==> config.mk <==
export PLATFORM = asap7
export DESIGN_NAME = ts_msg_sequencer
export DESIGN_NICKNAME = d
export VERILOG_FILES = /design/src/rtl/ts_msg_sequencer.sv
export SDC_FILE = /design/constraint.sdc
export NUM_CORES = 1
export LEC_CHECK = 0
export BUFFER_PORTS_ARGS = -buffer_cell BUFx2_ASAP7_75t_R
export CAP_MARGIN = 10
export CELL_PAD_IN_SITES_DETAIL_PLACEMENT = 1
export CELL_PAD_IN_SITES_GLOBAL_PLACEMENT = 2
export CORE_MARGIN = 0.75
export CORE_UTILIZATION = 41
export CORNER = BC
export CTS_CLUSTER_SIZE = 12
export DETAILED_ROUTE_END_ITERATION = 16
export GPL_TIMING_DRIVEN = 0
export PLACE_DENSITY_LB_ADDON = 0.1
export SLEW_MARGIN = 10
export SYNTH_ARGS = -nofsm -noshare
export SYNTH_HDL_FRONTEND = slang
export SYNTH_SLANG_ARGS = --single-unit
==> constraint.sdc <==
# times in ps, capacitances in fF
create_clock -name clk -period 750 [get_ports clk]
set_clock_uncertainty 20 [all_clocks]
set_input_delay 112.5 -clock clk [delete_from_list [all_inputs] [get_ports clk]]
set_output_delay 112.5 -clock clk [all_outputs]
set_load 0.5 [all_outputs]
==> src/rtl/ts_msg_sequencer.sv <==
// ts_msg_sequencer
// Turns one captured timestamp event into the ASCII line
//   <chan hex> ':' <TS_WIDTH/4 hex digits, MSB first> CR LF
// and feeds it byte by byte to the utx UART transmitter. Each byte gets one
// tx_load pulse. The next byte is loaded only after utx reports tx_done.
module ts_msg_sequencer #(
  parameter int TS_WIDTH   = 32,
  parameter int CHAN_WIDTH = 2
) (
  input  logic                  clk,
  input  logic                  rstn,
  input  logic                  ts_valid,
  input  logic [CHAN_WIDTH-1:0] ts_chan,
  input  logic [TS_WIDTH-1:0]   ts_value,
  output logic                  ts_ready,
  output logic                  tx_load,
  output logic [7:0]            tx_byte,
  input  logic                  tx_done,
  output logic                  busy,
  output logic [7:0]            drop_cnt
);

  localparam int NIBBLES = TS_WIDTH / 4;
  localparam int LAST    = NIBBLES + 3;
  localparam int IDX_W   = $clog2(LAST + 1);

  localparam logic [IDX_W-1:0] LAST_IDX  = IDX_W'(LAST);
  localparam logic [IDX_W-1:0] CR_IDX    = IDX_W'(LAST - 1);
  localparam logic [IDX_W-1:0] COLON_IDX = IDX_W'(1);
  localparam logic [IDX_W-1:0] IDX_ONE   = IDX_W'(1);

  typedef enum logic [1:0] {
    S_IDLE,
    S_LOAD,
    S_WAIT
  } state_e;

  state_e                state_q,    state_d;
  logic [CHAN_WIDTH-1:0] chan_q,     chan_d;
  logic [TS_WIDTH-1:0]   value_q,    value_d;
  logic [IDX_W-1:0]      idx_q,      idx_d;
  logic [7:0]            tx_byte_q,  tx_byte_d;
  logic [7:0]            drop_cnt_q, drop_cnt_d;

  // Convert one nibble to an uppercase ASCII hex digit.
  function automatic logic [7:0] hex_ascii(input logic [3:0] n);
    return (n < 4'd10) ? (8'h30 + {4'h0, n}) : (8'h37 + {4'h0, n});
  endfunction

  // Return the message byte at position idx for the given event.
  function automatic logic [7:0] msg_byte(input logic [IDX_W-1:0]      idx,
                                          input logic [CHAN_WIDTH-1:0] chan,
                                          input logic [TS_WIDTH-1:0]   value);
    logic [3:0] chan4;
    logic [3:0] nib;
    chan4                   = '0;
    chan4[CHAN_WIDTH-1:0]   = chan;
    nib                     = '0;
    for (int k = 0; k < NIBBLES; k++) begin
      if (int'(idx) == k + 2) nib = value[TS_WIDTH-1-4*k -: 4];
    end
    if (idx == '0)             return hex_ascii(chan4);
    else if (idx == COLON_IDX) return 8'h3A;
    else if (idx == CR_IDX)    return 8'h0D;
    else if (idx == LAST_IDX)  return 8'h0A;
    else                       return hex_ascii(nib);
  endfunction

  // Compute the next state, the capture registers, the next byte and the drop counter.
  always_comb begin
    // NOTE: every signal written here gets a default first. A path that leaves
    // one unassigned would infer a latch instead of combinational logic.
    state_d    = state_q;
    chan_d     = chan_q;
    value_d    = value_q;
    idx_d      = idx_q;
    tx_byte_d  = tx_byte_q;
    drop_cnt_d = drop_cnt_q;

    unique case (state_q)
      S_IDLE: begin
        if (ts_valid) begin
          chan_d  = ts_chan;
          value_d = ts_value;
          idx_d   = '0;
          state_d = S_LOAD;
        end
      end
      S_LOAD: state_d = S_WAIT;
      S_WAIT: begin
        if (tx_done) begin
          if (idx_q == LAST_IDX) begin
            state_d = S_IDLE;
          end else begin
            idx_d   = idx_q + IDX_ONE;
            state_d = S_LOAD;
          end
        end
      end
      default: state_d = S_IDLE;
    endcase

    // Register the byte on entry to LOAD so it is stable for the whole LOAD/WAIT span.
    if (state_d == S_LOAD) tx_byte_d = msg_byte(idx_d, chan_d, value_d);

    // An event offered while busy is lost. Count it, saturating at 8'hFF.
    if (ts_valid && (state_q != S_IDLE) && (drop_cnt_q != 8'hFF)) begin
      drop_cnt_d = drop_cnt_q + 8'd1;
    end
  end

  // Register the state, the capture registers, the index, the byte and the drop counter.
  always_ff @(posedge clk or negedge rstn) begin
    if (!rstn) begin
      state_q    <= S_IDLE;
      chan_q     <= '0;
      value_q    <= '0;
      idx_q      <= '0;
      tx_byte_q  <= 8'h00;
      drop_cnt_q <= 8'h00;
    end else begin
      // NOTE: sequential state uses non-blocking assignments. Every flop then
      // samples the values from before the edge, whatever the statement order.
      state_q    <= state_d;
      chan_q     <= chan_d;
      value_q    <= value_d;
      idx_q      <= idx_d;
      tx_byte_q  <= tx_byte_d;
      drop_cnt_q <= drop_cnt_d;
    end
  end

  assign ts_ready = (state_q == S_IDLE);
  assign busy     = ~ts_ready;
  assign tx_load  = (state_q == S_LOAD);
  assign tx_byte  = tx_byte_q;
  assign drop_cnt = drop_cnt_q;

endmodule

# [Yosys cells after proc, flatten, opt, wreduce, memory -nomap -nowiden]
# Cells that the tools add are included.
# Widths: inputs -> output; s select.
[word_totals] regBits=56 latchBits=0 mem_bits_rw=0 romBits=0 in_bits=38 output_inout_bits=19 word_cells=60 n_memories=0
[classes] n_addsub=5 mul=0 div=0 magnitude_cmp=1 eq_ne=16 shifts=0 mux=26 bitwise_logic=1 reduce_logical=5
[ops] op="$mux 32" n=2
[ops] op="$mux 4" n=12
[ops] op="$eq 4x4->1 const B" n=9
[ops] op="$mux 7" n=5
[ops] op="$add 6x4->7 const A" n=2
[ops] op="$add 8x1->8 const B" n=1
[ops] op="$eq 4x3->1 const B" n=2
[ops] op="$mux 2" n=4
[ops] op="$ne 8x8->1 const B" n=1
[ops] op="$pmux 4 s2" n=1
[ops] op="$add 6x2->7 const A" n=1
[ops] op="$pmux 2 s3" n=1
[ops] op="$add 4x1->4 const B" n=1
[ops] op="$eq 2x1->1 const B" n=2
[ops] op="$eq 4x1->1 const B" n=1
[ops] op="$logic_not 4->1" n=1
[ops] op="$lt 4x4->1 const B" n=1
[ops] op="$eq 2x2->1 const B" n=1
[ops] op="$logic_and 1x1->1" n=2
[ops] op="$logic_not 2->1" n=1
[ops] op="$reduce_bool 2->1" n=1
[ops] op="$mux 1" n=1
[ops] op="$not 1->1" n=1

# [Longest topological paths before layout]
# Gate-level depths: netlist of the first run.
[logic_depth] ltp_word=20 ltp_mapped=11 ltp_nobuf=10

# [Worst setup path before layout of the first run]
# OpenSTA, ideal clock, no wires.
[synth_path] path_kind="input -> register" startpoint="input tx_done" endpoint="register tx_byte_q[5] (netlist: tx_byte[5])" t_arrival_ps=313.6 required_time_ps=714.9 setup_slack_ps=401.3 cell_stages=9 n_path_buf=0 path_cell_list="NAND2x2 > OR4x1 > AO21x1 > AND2x4 > AO33x2 > AO221x1 > OR3x1 > AO21x1 > AOI21x1"
[synth_via] elab_chain_cells=18 elab_cells_between_ends=34
[synth_rtl] element="start, declared" line="18" source="input logic tx_done,"
[synth_rtl] element="$mux 4" line="91" source="if (tx_done) begin"
[synth_rtl] element="$pmux 4 s2" line="80" source="unique case (state_q)"
[synth_rtl] element="$eq 4x3->1" line="60" source="if (int'(idx) == k + 2) nib = value[TS_WIDTH-1-4*k -: 4];"
[synth_rtl] element="$mux 4 (8 in a row)" line="60"
[synth_rtl] element="$mux 4" line="104" source="if (state_d == S_LOAD) tx_byte_d = msg_byte(idx_d, chan_d, value_d);"
[synth_rtl] element="$add 6x4->7 / $lt 4x4->1 (equally long branches)" line="47" source="return (n < 4'd10) ? (8'h30 + {4'h0, n}) : (8'h37 + {4'h0, n});"
[synth_rtl] element="$mux 7" line="47"
[synth_rtl] element="$mux 7" line="65" source="else if (idx == LAST_IDX) return 8'h0A;"
[synth_rtl] element="$mux 7" line="64" source="else if (idx == CR_IDX) return 8'h0D;"
[synth_rtl] element="$mux 7" line="63" source="else if (idx == COLON_IDX) return 8'h3A;"
[synth_rtl] element="$mux 7" line="62" source="if (idx == '0) return hex_ascii(chan4);"
[synth_rtl] element="end signal, assigned" line="128" source="tx_byte_q <= tx_byte_d;"
[synth_rtl] element="end, declared" line="42" source="logic [7:0] tx_byte_q, tx_byte_d;"
# Several ways; a longest one is shown, not always the timed one. The select of a mux whose other input is x is not followed.
# A chain may end at the register's enable or synchronous reset.

# [Worst setup path in the final report of the first run]
# Ends and elaborated chain as after synthesis.

==> results of run 1 <==
-- placed cells by master, fill, tap and decap left out, drive strengths merged --
| master | instances |
|---|---|
| OA21 | 42 |
| OA211 | 4 |
| NOR3 | 1 |
| NOR2 | 11 |
| AOI22 | 1 |
| AO221 | 4 |
| OA22 | 1 |
| AND2 | 17 |
| INV | 26 |
| OR2 | 3 |
| AO33 | 1 |
| AOI221 | 1 |
| TIELO | 1 |
| AND5 | 2 |
| AO31 | 2 |
| OR5 | 1 |
| NAND3 | 1 |
| AND4 | 6 |
| AO21 | 18 |
| AOI211 | 1 |
| OAI21 | 7 |
| AO32 | 3 |
| AOI21 | 4 |
| NAND2 | 36 |
| OR3 | 9 |
| DFFASRHQN | 54 |
| TIEHI | 54 |
| XNOR2 | 6 |
| AO22 | 1 |
| OR4 | 8 |
| BUF | 75 |
| AND3 | 16 |
-- registers in the layout (all words and copies together) (netlist names) --
register  count
value_q      32
state_q       2
tx_byte       6
idx_q         4
drop_cnt      8
chan_q        2
-- final cells by class --
cell class / instances / area, µm²
Buffer: 14 / 1.27
Clock buffer: 6 / 0.437
Clock inverter: 2 / 0.160
Fill cell: 759 / 52.9
Inverter: 24 / 1.08
Multi-Input combinational cell: 207 / 21.4
Sequential cell: 54 / 20.5
Tap cell: 76 / 2.22
Tie cell: 55 / 2.41
Timing Repair Buffer: 55 / 4.01
-- cells by family (layout without fill, tap and decap cells) --
group / count (synthesis) / in the layout / synth area share
flops: 54 / 54 / 0.462
xor+xnor: 6 / 6 / 0.0217
buf+inv: 38 / 101 / 0.0530
compound gates: 90 / 90 / 0.225
other cells: 2 / 55 / 0.00197
simple gates: 111 / 111 / 0.236
-- critical path: cells and delay by family --
family	cells	cell delay, ps
AOI/OAI and AO/OA	5	120
buffers and inverters	1	17
and+or+nand+nor	4	98
-- power by group through the flow --
stage | clock network (mW) | logic (mW) | registers [mW]
after floorplan | 0 | 0.264 | 0.209
after global placement | 0 | 0.317 | 0.212
after detailed placement | 0 | 0.319 | 0.212
after CTS | 0.0487 | 0.321 | 0.209
after global routing | 0.0520 | 0.335 | 0.211
final | 0.0473 | 0.319 | 0.208
-- path summary, 6_finish.rpt --
kind / startpoint / endpoint / slack (ps)
worst min-delay path: tx_byte[2]$_DFFE_PN0P_ / tx_byte[2]$_DFFE_PN0P_ / 19
min in group asynchronous: rstn / chan_q[1]$_DFF_PN0_ / 79
worst min register to register: tx_byte[2]$_DFFE_PN0P_ / tx_byte[2]$_DFFE_PN0P_ / 19
max in group asynchronous: rstn / value_q[15]$_DFF_PN0_ / 591
worst max register to register: state_q[1]$_DFF_PN0_ / tx_byte[2]$_DFFE_PN0P_ / 419
worst max-delay path: tx_done / tx_byte[5]$_DFFE_PN0P_ / 405
-- layer usage --
layer	track usage	up-vias	wire, µm
M4	0.0217	45	62
M7	0	-	0
M3	0.170	140	450
M1	-	1219	-
M5	0.0291	0	41
M6	0	0	0
M2	0.198	1792	386
-- metrics by stage --
stage	cells	hold WS, ps	worst slack (ps)	power, mW	util
final	493	18.9	405	0.574	0.502
after global routing	493	20.0	404	0.598	0.502
after CTS	493	19.1	409	0.578	0.502
after detailed placement	485	19.4	364	0.532	0.497
after global placement	485	18.7	365	0.528	0.497
after floorplan	354	17.2	401	0.473	-
==> results.yml, run 1 <==
placement:
  port-buffer-count: 55
  dpl_hpwl_um: 717
  placement.cell_area_um2: 52.8
  place.gp.congestion: 0.587
yosys:
  synthDominantCellAreaShare: 0.462
  syn_area_per_cell_um2: 0.147
  synth_cell_type_count: 39
  synth.yosys.warnings: 1
  synth_common_cells: "DFFASRHQNx1, OA21x2, NAND2x1"
  yosysMostFrequentCell: "DFFASRHQNx1"
  synthesis.area_um2: 44.3
  async_flop_share: 1.00
  synth.area.top_cells: "DFFASRHQNx1, OA21x2, NAND2x1"
  synth_area_leader_cell: "DFFASRHQNx1"
  synth_top_flop_cell: "DFFASRHQNx1"
  synth_seq_area_share: 0.462
  syn-instance-count: 301
  synth-seq-cells: 54
layout:
  antennaDiodeCount: 0
  design.final.nets: 454
  final_cell_area_um2: 53.4
  layout-area-overhead-vs-synth_pct: 20.6
  drive_gt1_frac: 0.379
route:
  wl_um: 941
  detailedRoute.firstPassIterationCount: 4
  final_antenna_net_count: 0
  vias: 3196
  detail_route.drc_violations: 0
  starting_drc_count_in_detailed_routing: 60
  via_per_inst: 6.48
  wl_per_cell_um: 1.91
critical_path:
  critical_path_required_ps: 759
  cpMaxStageDelayCell: "OR4x1"
  timing.critical_path.fanout_max: 10
  maximum_single_stage_delay_on_the_critical_path_ps: 36
  crit_type: "in -> reg"
  crit_path_end_kind: "register"
  worst_path_most_repeated_cell: "AO21x1"
  r2r_cells: 10
  arrival_ps: 353
  cp_cell_sequence: "BUFx2 > NAND2x2 > OR4x1 > AO21x1 > AND2x4 > AO33x2 > AO221x1 > OR3x1 > AO21x1 > AOI21x1"
  setup.worst_path.start_class: "input pin"
flow_run:
  max-cap-violations: 0
die:
  row_count: 38
  ios: 57
  die_x_um: 11.9
  core_area_um2: 106
  start_util: 0.416
  die-area_um2: 141
  die_h_um: 11.9
sta:
  worst_slew_pin_slew_ps: 184
  unrepaired_setup_endpoints_after_global_routing: "no"
  finalWorstPathRequiredPeriod_ps: 345
  timing.max_slew.rel_slack: 0.424
  max_freq_mhz: 2900
  fin_setup_tns_ps: 0
  hold_violations: 0
  slew_limit_fails: 0
  post-route-period-util: 0.460
  setup_viol_count_final: 0
global_route:
  track_usage: 0.0854
  globalRouteOverflowTotal: 0
  grt_max_degree: 55
  grt_pass1_vias: 3219
  wire_length_of_the_first_global_routing_pass_mm: 1.52
cts:
  cts_setup_buffers: 0
  holdBufCountCts: 0
  tritoncts.num_buffers: 5
  clock_sinks: 54
  cts_htree_levels: 2
  ctsRootBufferMaster: "BUFx2"
  worst_skew_pair.late_latency_ps: 45
  cts.clk_slew.worst_paths_ps: 33
  ctsResizeCount: 0
  cts_tree: "built"
  cts_max_path_buffers: 2
power_and_ir_drop:
  internal_power_mw: 0.347
  power_frac_clock: 0.082
  power_switching_mw: 0.227
  power_switching_share: 0.395
  part_of_the_power_in_combinational_logic: 0.555
  p_leak_nw: 28.0
  pwr_density_cell_nw_per_um2: 10700
  vdd.ir_drop.worst_v: 0.00303
  power.sequential.fraction: 0.363
min_path:
  hold_depth: 1
  min_path_type: "reg -> reg"
status:
  run_status: "finished clean"
Note: power is estimated with default switching activity, not from simulation.
==> inputs of run 2 (changes only) <==
--- a/config.mk
+++ b/config.mk
@@ -10,7 +10,7 @@
 export CELL_PAD_IN_SITES_DETAIL_PLACEMENT = 1
 export CELL_PAD_IN_SITES_GLOBAL_PLACEMENT = 2
 export CORE_MARGIN = 0.75
-export CORE_UTILIZATION = 41
+export CORE_UTILIZATION = 38
 export CORNER = BC
 export CTS_CLUSTER_SIZE = 12
 export DETAILED_ROUTE_END_ITERATION = 16
==> constraint.sdc (replaced) <==
# times in ps, capacitances in fF
create_clock -name clk -period 355 [get_ports clk]
set_clock_uncertainty 20 [all_clocks]
set_input_delay 53.25 -clock clk [delete_from_list [all_inputs] [get_ports clk]]
set_output_delay 53.25 -clock clk [all_outputs]
set_load 0.5 [all_outputs]
==> run 2 against run 1 <==
Compared with the run above:
- critical path depth is the same
- sequential power grew 110%
- largest power group unchanged
- count of clock-buffer cells in the layout is the same
- critical endpoint is now tx_byte[2]$_DFFE_PN0P_
- die area grew 6.9%
- worst hold slack lost 18 ps
- critical path type is now reg -> reg
- sequential cell count is the same
- final area grew 1.9%
- total power grew 110%
- largest cell class unchanged
==> results.yml, run 2 (same netlist as run 1, synthesis figures left out) <==
cts:
  cts_setup_buffers: 0
  worst_skew_pair.late_latency_ps: 46
  ctsRootBufferMaster: "BUFx4"
  cts.clk_slew.worst_paths_ps: 24
  holdBufCountCts: 0
  cts_max_path_buffers: 2
  cts_tree: "built"
  ctsResizeCount: 0
  tritoncts.num_buffers: 5
  cts_htree_levels: 2
  clock_sinks: 54
route:
  wl_per_cell_um: 1.94
  via_per_inst: 6.39
  detailedRoute.firstPassIterationCount: 4
  vias: 3232
  wirelength_m2_um: 417
  wl_um: 984
  final_antenna_net_count: 0
  m4RoutedLength_um: 56
  m3_wirelength_um: 483
  starting_drc_count_in_detailed_routing: 91
  detail_route.drc_violations: 0
power_and_ir_drop:
  pwr_density_cell_nw_per_um2: 22600
  internal_power_mw: 0.751
  power_switching_share: 0.390
  power_switching_mw: 0.481
  power_frac_clock: 0.095
  part_of_the_power_in_combinational_logic: 0.548
  p_leak_nw: 28.7
  power.sequential.fraction: 0.357
  vdd.ir_drop.worst_v: 0.00624
critical_path:
  reg2reg_setup_slack_ps: 21
  crit_type: "reg -> reg"
  worstReg2RegStart: "state_q[1]$_DFF_PN0_"
  path_delay_family: "compound AO/OA/AOI/OAI gates"
  maximum_single_stage_delay_on_the_critical_path_ps: 48
  setup.worst_path.start_class: "register"
  r2r_cells: 10
  cpMaxStageDelayCell: "DFFASRHQNx1"
  arrival_ps: 345
  cp.buffers_inverters: 1
  timing.critical_path.fanout_max: 10
  critical_path_required_ps: 367
  crit_path_end_kind: "register"
  cp_cell_sequence: "BUFx6f > NAND3x2 > AND2x4 > AOI211x1 > AO32x1 > AND2x2 > OR4x1 > OA21x2 > AO21x1 > AOI22x1"
  worstReg2RegEnd: "tx_byte[2]$_DFFE_PN0P_"
layout:
  drive_gt1_frac: 0.395
  flip_flop_count_of_the_largest_register_all_copies_and_words_added: 32
  antennaDiodeCount: 0
  largest-register: "value_q"
  design.final.nets: 465
  layout-area-overhead-vs-synth_pct: 22.9
  layout_commonest_cell: "BUFx2"
  fill_cells: 790
  final_util: 0.481
  final_cell_mix: "BUFx2, DFFASRHQNx1, TIEHIx1"
die:
  ios: 57
  die_h_um: 12.3
  row_count: 39
  start_util: 0.391
  die-area_um2: 151
  core_area_um2: 113
  die_x_um: 12.3
sta:
  setup_viol_count_final: 0
  fin_setup_tns_ps: 0
  max_freq_mhz: 3000
  finalWorstPathRequiredPeriod_ps: 334
  post-route-period-util: 0.940
  timing.max_slew.rel_slack: 0.430
  hold_violations: 0
  unrepaired_setup_endpoints_after_global_routing: "no"
  slew_limit_fails: 0
  worst_slew_pin_slew_ps: 182
min_path:
  worstHoldStart: "ts_value[25]"
  hold_depth: 2
  whs_endpoint: "value_q[25]$_DFF_PN0_"
  min_path_type: "in -> reg"
placement:
  port-buffer-count: 55
  place.gp.congestion: 0.533
  dpl_hpwl_um: 729
global_route:
  grt_max_degree: 55
  grt_pass1_vias: 3158
  wire_length_of_the_first_global_routing_pass_mm: 1.58
  globalRouteOverflowTotal: 0
  track_usage: 0.0822
flow_run:
  max-cap-violations: 0
status:
  run_status: "finished clean"
-- run 2: cell types whose count changed in the layout (fill, tap and decap cells not counted), sizes merged --
cell,change
BUF,+11
-- run 2: layer usage --
| layer | vias to the layer above | GRT usage | share of wire |
|---|---|---|---|
| M6 | 0 | 0 | 0 |
| M3 | 136 | 0.165 | 0.49 |
| M5 | 0 | 0.0196 | 0.028 |
| M1 | 1241 | - | - |
| M7 | - | 0 | 0 |
| M4 | 34 | 0.0202 | 0.057 |
| M2 | 1821 | 0.197 | 0.42 |
-- run 2: final cells by class --
cell class                      count  area (µm²)  area share
Buffer                             14        1.27      0.0233
Clock buffer                        6       0.583      0.0107
Clock inverter                      2       0.160     0.00295
Inverter                           24        1.08      0.0198
Multi-Input combinational cell    207        21.4       0.393
Sequential cell                    54        20.5       0.376
Tap cell                           78        2.27      0.0418
Tie cell                           55        2.41      0.0442
Timing Repair Buffer               66        4.81      0.0884
-- run 2: worst max-delay path by stage --
stage,startpoint,endpoint,depth (start not counted)
5_1_grt,state_q[1]$_DFF_PN0_,tx_byte[2]$_DFFE_PN0P_,10
2_1_floorplan,idx_q[1]$_DFF_PN0_,tx_byte[5]$_DFFE_PN0P_,10
4_1_cts,state_q[1]$_DFF_PN0_,tx_byte[3]$_DFFE_PN0P_,10
6_report,state_q[1]$_DFF_PN0_,tx_byte[2]$_DFFE_PN0P_,10
3_5_place_dp,ts_valid,tx_byte[3]$_DFFE_PN0P_,10
3_3_place_gp,ts_valid,tx_byte[3]$_DFFE_PN0P_,10
-- run 2: through the flow --
step	total power [mW]	instances	setup slack [ps]	hold slack, ps	area (µm²)
floorplan	0.999	354	52.5	16.3	46.6
global placement	1.12	487	23.1	19.0	52.9
detailed placement	1.12	487	22.7	19.0	52.9
CTS	1.24	495	23.4	0.294	53.6
global route	1.28	506	12.7	0.0640	54.4
finish	1.23	506	21.4	0.661	54.4
-- run 2: power by group through the flow --
stage	registers (mW)	clock network, mW	logic, mW
6_report	0.440	0.117	0.675
5_1_grt	0.446	0.125	0.712
4_1_cts	0.441	0.119	0.676
3_5_place_dp	0.448	0	0.673
3_3_place_gp	0.447	0	0.668
2_1_floorplan	0.442	0	0.557
==> inputs of run 3 (changes only) <==
--- a/config.mk
+++ b/config.mk
@@ -9,6 +9,7 @@
 export CAP_MARGIN = 10
 export CELL_PAD_IN_SITES_DETAIL_PLACEMENT = 1
 export CELL_PAD_IN_SITES_GLOBAL_PLACEMENT = 2
+export CORE_ASPECT_RATIO = 0.6
 export CORE_MARGIN = 0.75
 export CORE_UTILIZATION = 38
 export CORNER = BC
==> run 3 against run 2 <==
Compared with the run above:
- total power rose by 0.20%
- wire length rose by 0.81%
- count of clock-buffer cells in the layout rose by 1
- worst hold slack improved by 1.5 ps
- register-to-register slack improved by 2 ps
- setup slack improved by 1.6 ps
- maximum frequency rose by 0.48%
- global-route usage fell by 0.20 points
- first-iteration DRC count fell by 26%
- core utilization fell by 0.41 points
- sequential power barely moved
- highest routed layer unchanged
==> results.yml, run 3 (same netlist as run 1, synthesis figures left out) <==
cts:
  clock_sinks: 54
  cts_setup_buffers: 0
  ctsRootBufferMaster: "BUFx4"
  cts_tree: "built"
  cts.clk_slew.worst_paths_ps: 23
  ctsResizeCount: 0
  worst_skew_pair.late_latency_ps: 46
  tritoncts.num_buffers: 5
  cts_max_path_buffers: 2
  holdBufCountCts: 0
  cts_htree_levels: 2
die:
  die_h_um: 9.86
  die_x_um: 15.4
  die-area_um2: 152
  start_util: 0.393
  ios: 57
  core_area_um2: 113
  row_count: 30
critical_path:
  r2r_cells: 10
  worstReg2RegEnd: "tx_byte[3]$_DFFE_PN0P_"
  maximum_single_stage_delay_on_the_critical_path_ps: 49
  critical_path_required_ps: 376
  arrival_ps: 353
  crit_path_end_kind: "register"
  worstReg2RegStart: "state_q[1]$_DFF_PN0_"
  setup.worst_path.start_class: "register"
  timing.critical_path.fanout_max: 10
  cpMaxStageDelayCell: "DFFASRHQNx1"
  crit_path_end: "tx_byte[3]$_DFFE_PN0P_"
  reg2reg_setup_slack_ps: 23
  crit_type: "reg -> reg"
  timing.critical_path.from: "state_q[1]$_DFF_PN0_"
  cp_cell_sequence: "BUFx6f > NAND3x2 > AND2x4 > AOI211x1 > AO32x1 > AND2x2 > OR4x1 > OR2x2 > AO221x1 > OA21x2"
global_route:
  grt_pass1_vias: 3062
  grt_max_degree: 55
  globalRouteOverflowTotal: 0
  track_usage: 0.0802
  wire_length_of_the_first_global_routing_pass_mm: 1.55
placement:
  place.gp.congestion: 0.548
  dpl_hpwl_um: 753
  port-buffer-count: 55
  placement.cell_area_um2: 52.4
sta:
  max_freq_mhz: 3010
  fin_setup_tns_ps: 0
  hold_violations: 0
  final.hold.worst_slack_ps: 2.14
  slew_limit_fails: 0
  timing.max_slew.rel_slack: 0.435
  worst_slew_pin_slew_ps: 181
  unrepaired_setup_endpoints_after_global_routing: "no"
  finalWorstPathRequiredPeriod_ps: 332
  post-route-period-util: 0.935
  setup_viol_count_final: 0
power_and_ir_drop:
  power.sequential.fraction: 0.357
  power_switching_share: 0.390
  internal_power_mw: 0.752
  power_frac_clock: 0.094
  pwr_density_cell_nw_per_um2: 22900
  p_leak_nw: 28.6
  vdd.ir_drop.worst_v: 0.00488
  totalPowerFinal_mw: 1.23
  part_of_the_power_in_combinational_logic: 0.549
  power_switching_mw: 0.482
route:
  vias: 3321
  wl_per_cell_um: 2.04
  m4RoutedLength_um: 65
  final_antenna_net_count: 0
  via_per_inst: 6.82
  detailedRoute.firstPassIterationCount: 3
  detail_route.drc_violations: 0
  wirelength_m2_um: 477
  starting_drc_count_in_detailed_routing: 67
  m3_wirelength_um: 434
  wl_um: 992
layout:
  design.final.nets: 464
  layout_commonest_cell: "BUFx2"
  layout-area-overhead-vs-synth_pct: 21.5
  final_cell_mix: "BUFx2, DFFASRHQNx1, TIEHIx1"
  drive_gt1_frac: 0.393
  fill_cells: 748
  final_cell_area_um2: 53.8
  antennaDiodeCount: 0
  largest-register: "value_q"
  flip_flop_count_of_the_largest_register_all_copies_and_words_added: 32
status:
  run_status: "finished clean"
flow_run:
  max-cap-violations: 0
min_path:
  worstHoldStart: "ts_value[9]"
  min_path_type: "in -> reg"
run 3: per-stage QoR:
stage               setup WS [ps]  instances   util
global route                 13.1        487  0.477
global placement             22.2        469  0.464
finish                       23.0        487  0.477
floorplan                    52.5        354      -
detailed placement           22.6        469  0.464
CTS                          23.5        477  0.471
run 3: area by class of cell:
class / instances / area, µm² / area share
tie cells: 55 / 2.41 / 0.0447
inverters: 24 / 1.08 / 0.0200
well taps: 60 / 1.75 / 0.0325
multi-input cells: 207 / 21.4 / 0.397
plain buffers: 14 / 1.27 / 0.0236
clock inverters: 1 / 0.0729 / 0.00135
clock buffers: 7 / 0.656 / 0.0122
repair buffers: 65 / 4.74 / 0.0880
flip-flops and latches: 54 / 20.5 / 0.380
run 3: power groups by stage:
stage	clock (mW)	sequential [mW]	combinational, mW
2_1_floorplan	0	0.442	0.557
3_3_place_gp	0	0.447	0.671
3_5_place_dp	0	0.449	0.675
4_1_cts	0.118	0.441	0.678
5_1_grt	0.125	0.447	0.710
6_report	0.116	0.440	0.677
run 3: critical path: cells and delay by family (launching register included):
family                 cells  cell delay, ps
AOI/OAI and AO/OA          4             121
and+or+nand+nor            5             116
DFF                        1              49
buffers and inverters      1              21
run 3: how the worst min path moves through the flow:
stage | end | depth (start not counted) | slack (ps)
global placement | tx_byte[2]$_DFFE_PN0P_ | 1 | 19
finish | value_q[9]$_DFF_PN0_ | 2 | 2
detailed placement | tx_byte[2]$_DFFE_PN0P_ | 1 | 19
floorplan | chan_q[0]$_DFF_PN0_ | 0 | 16
global route | value_q[2]$_DFF_PN0_ | 2 | 0.3
CTS | value_q[21]$_DFF_PN0_ | 2 | 1
run 3: layer usage:
metal	share of wire	global-route usage
M4	0.066	0.0259
M6	0	0
M2	0.48	0.211
M7	0	0
M3	0.44	0.143
M5	0.014	0.0119
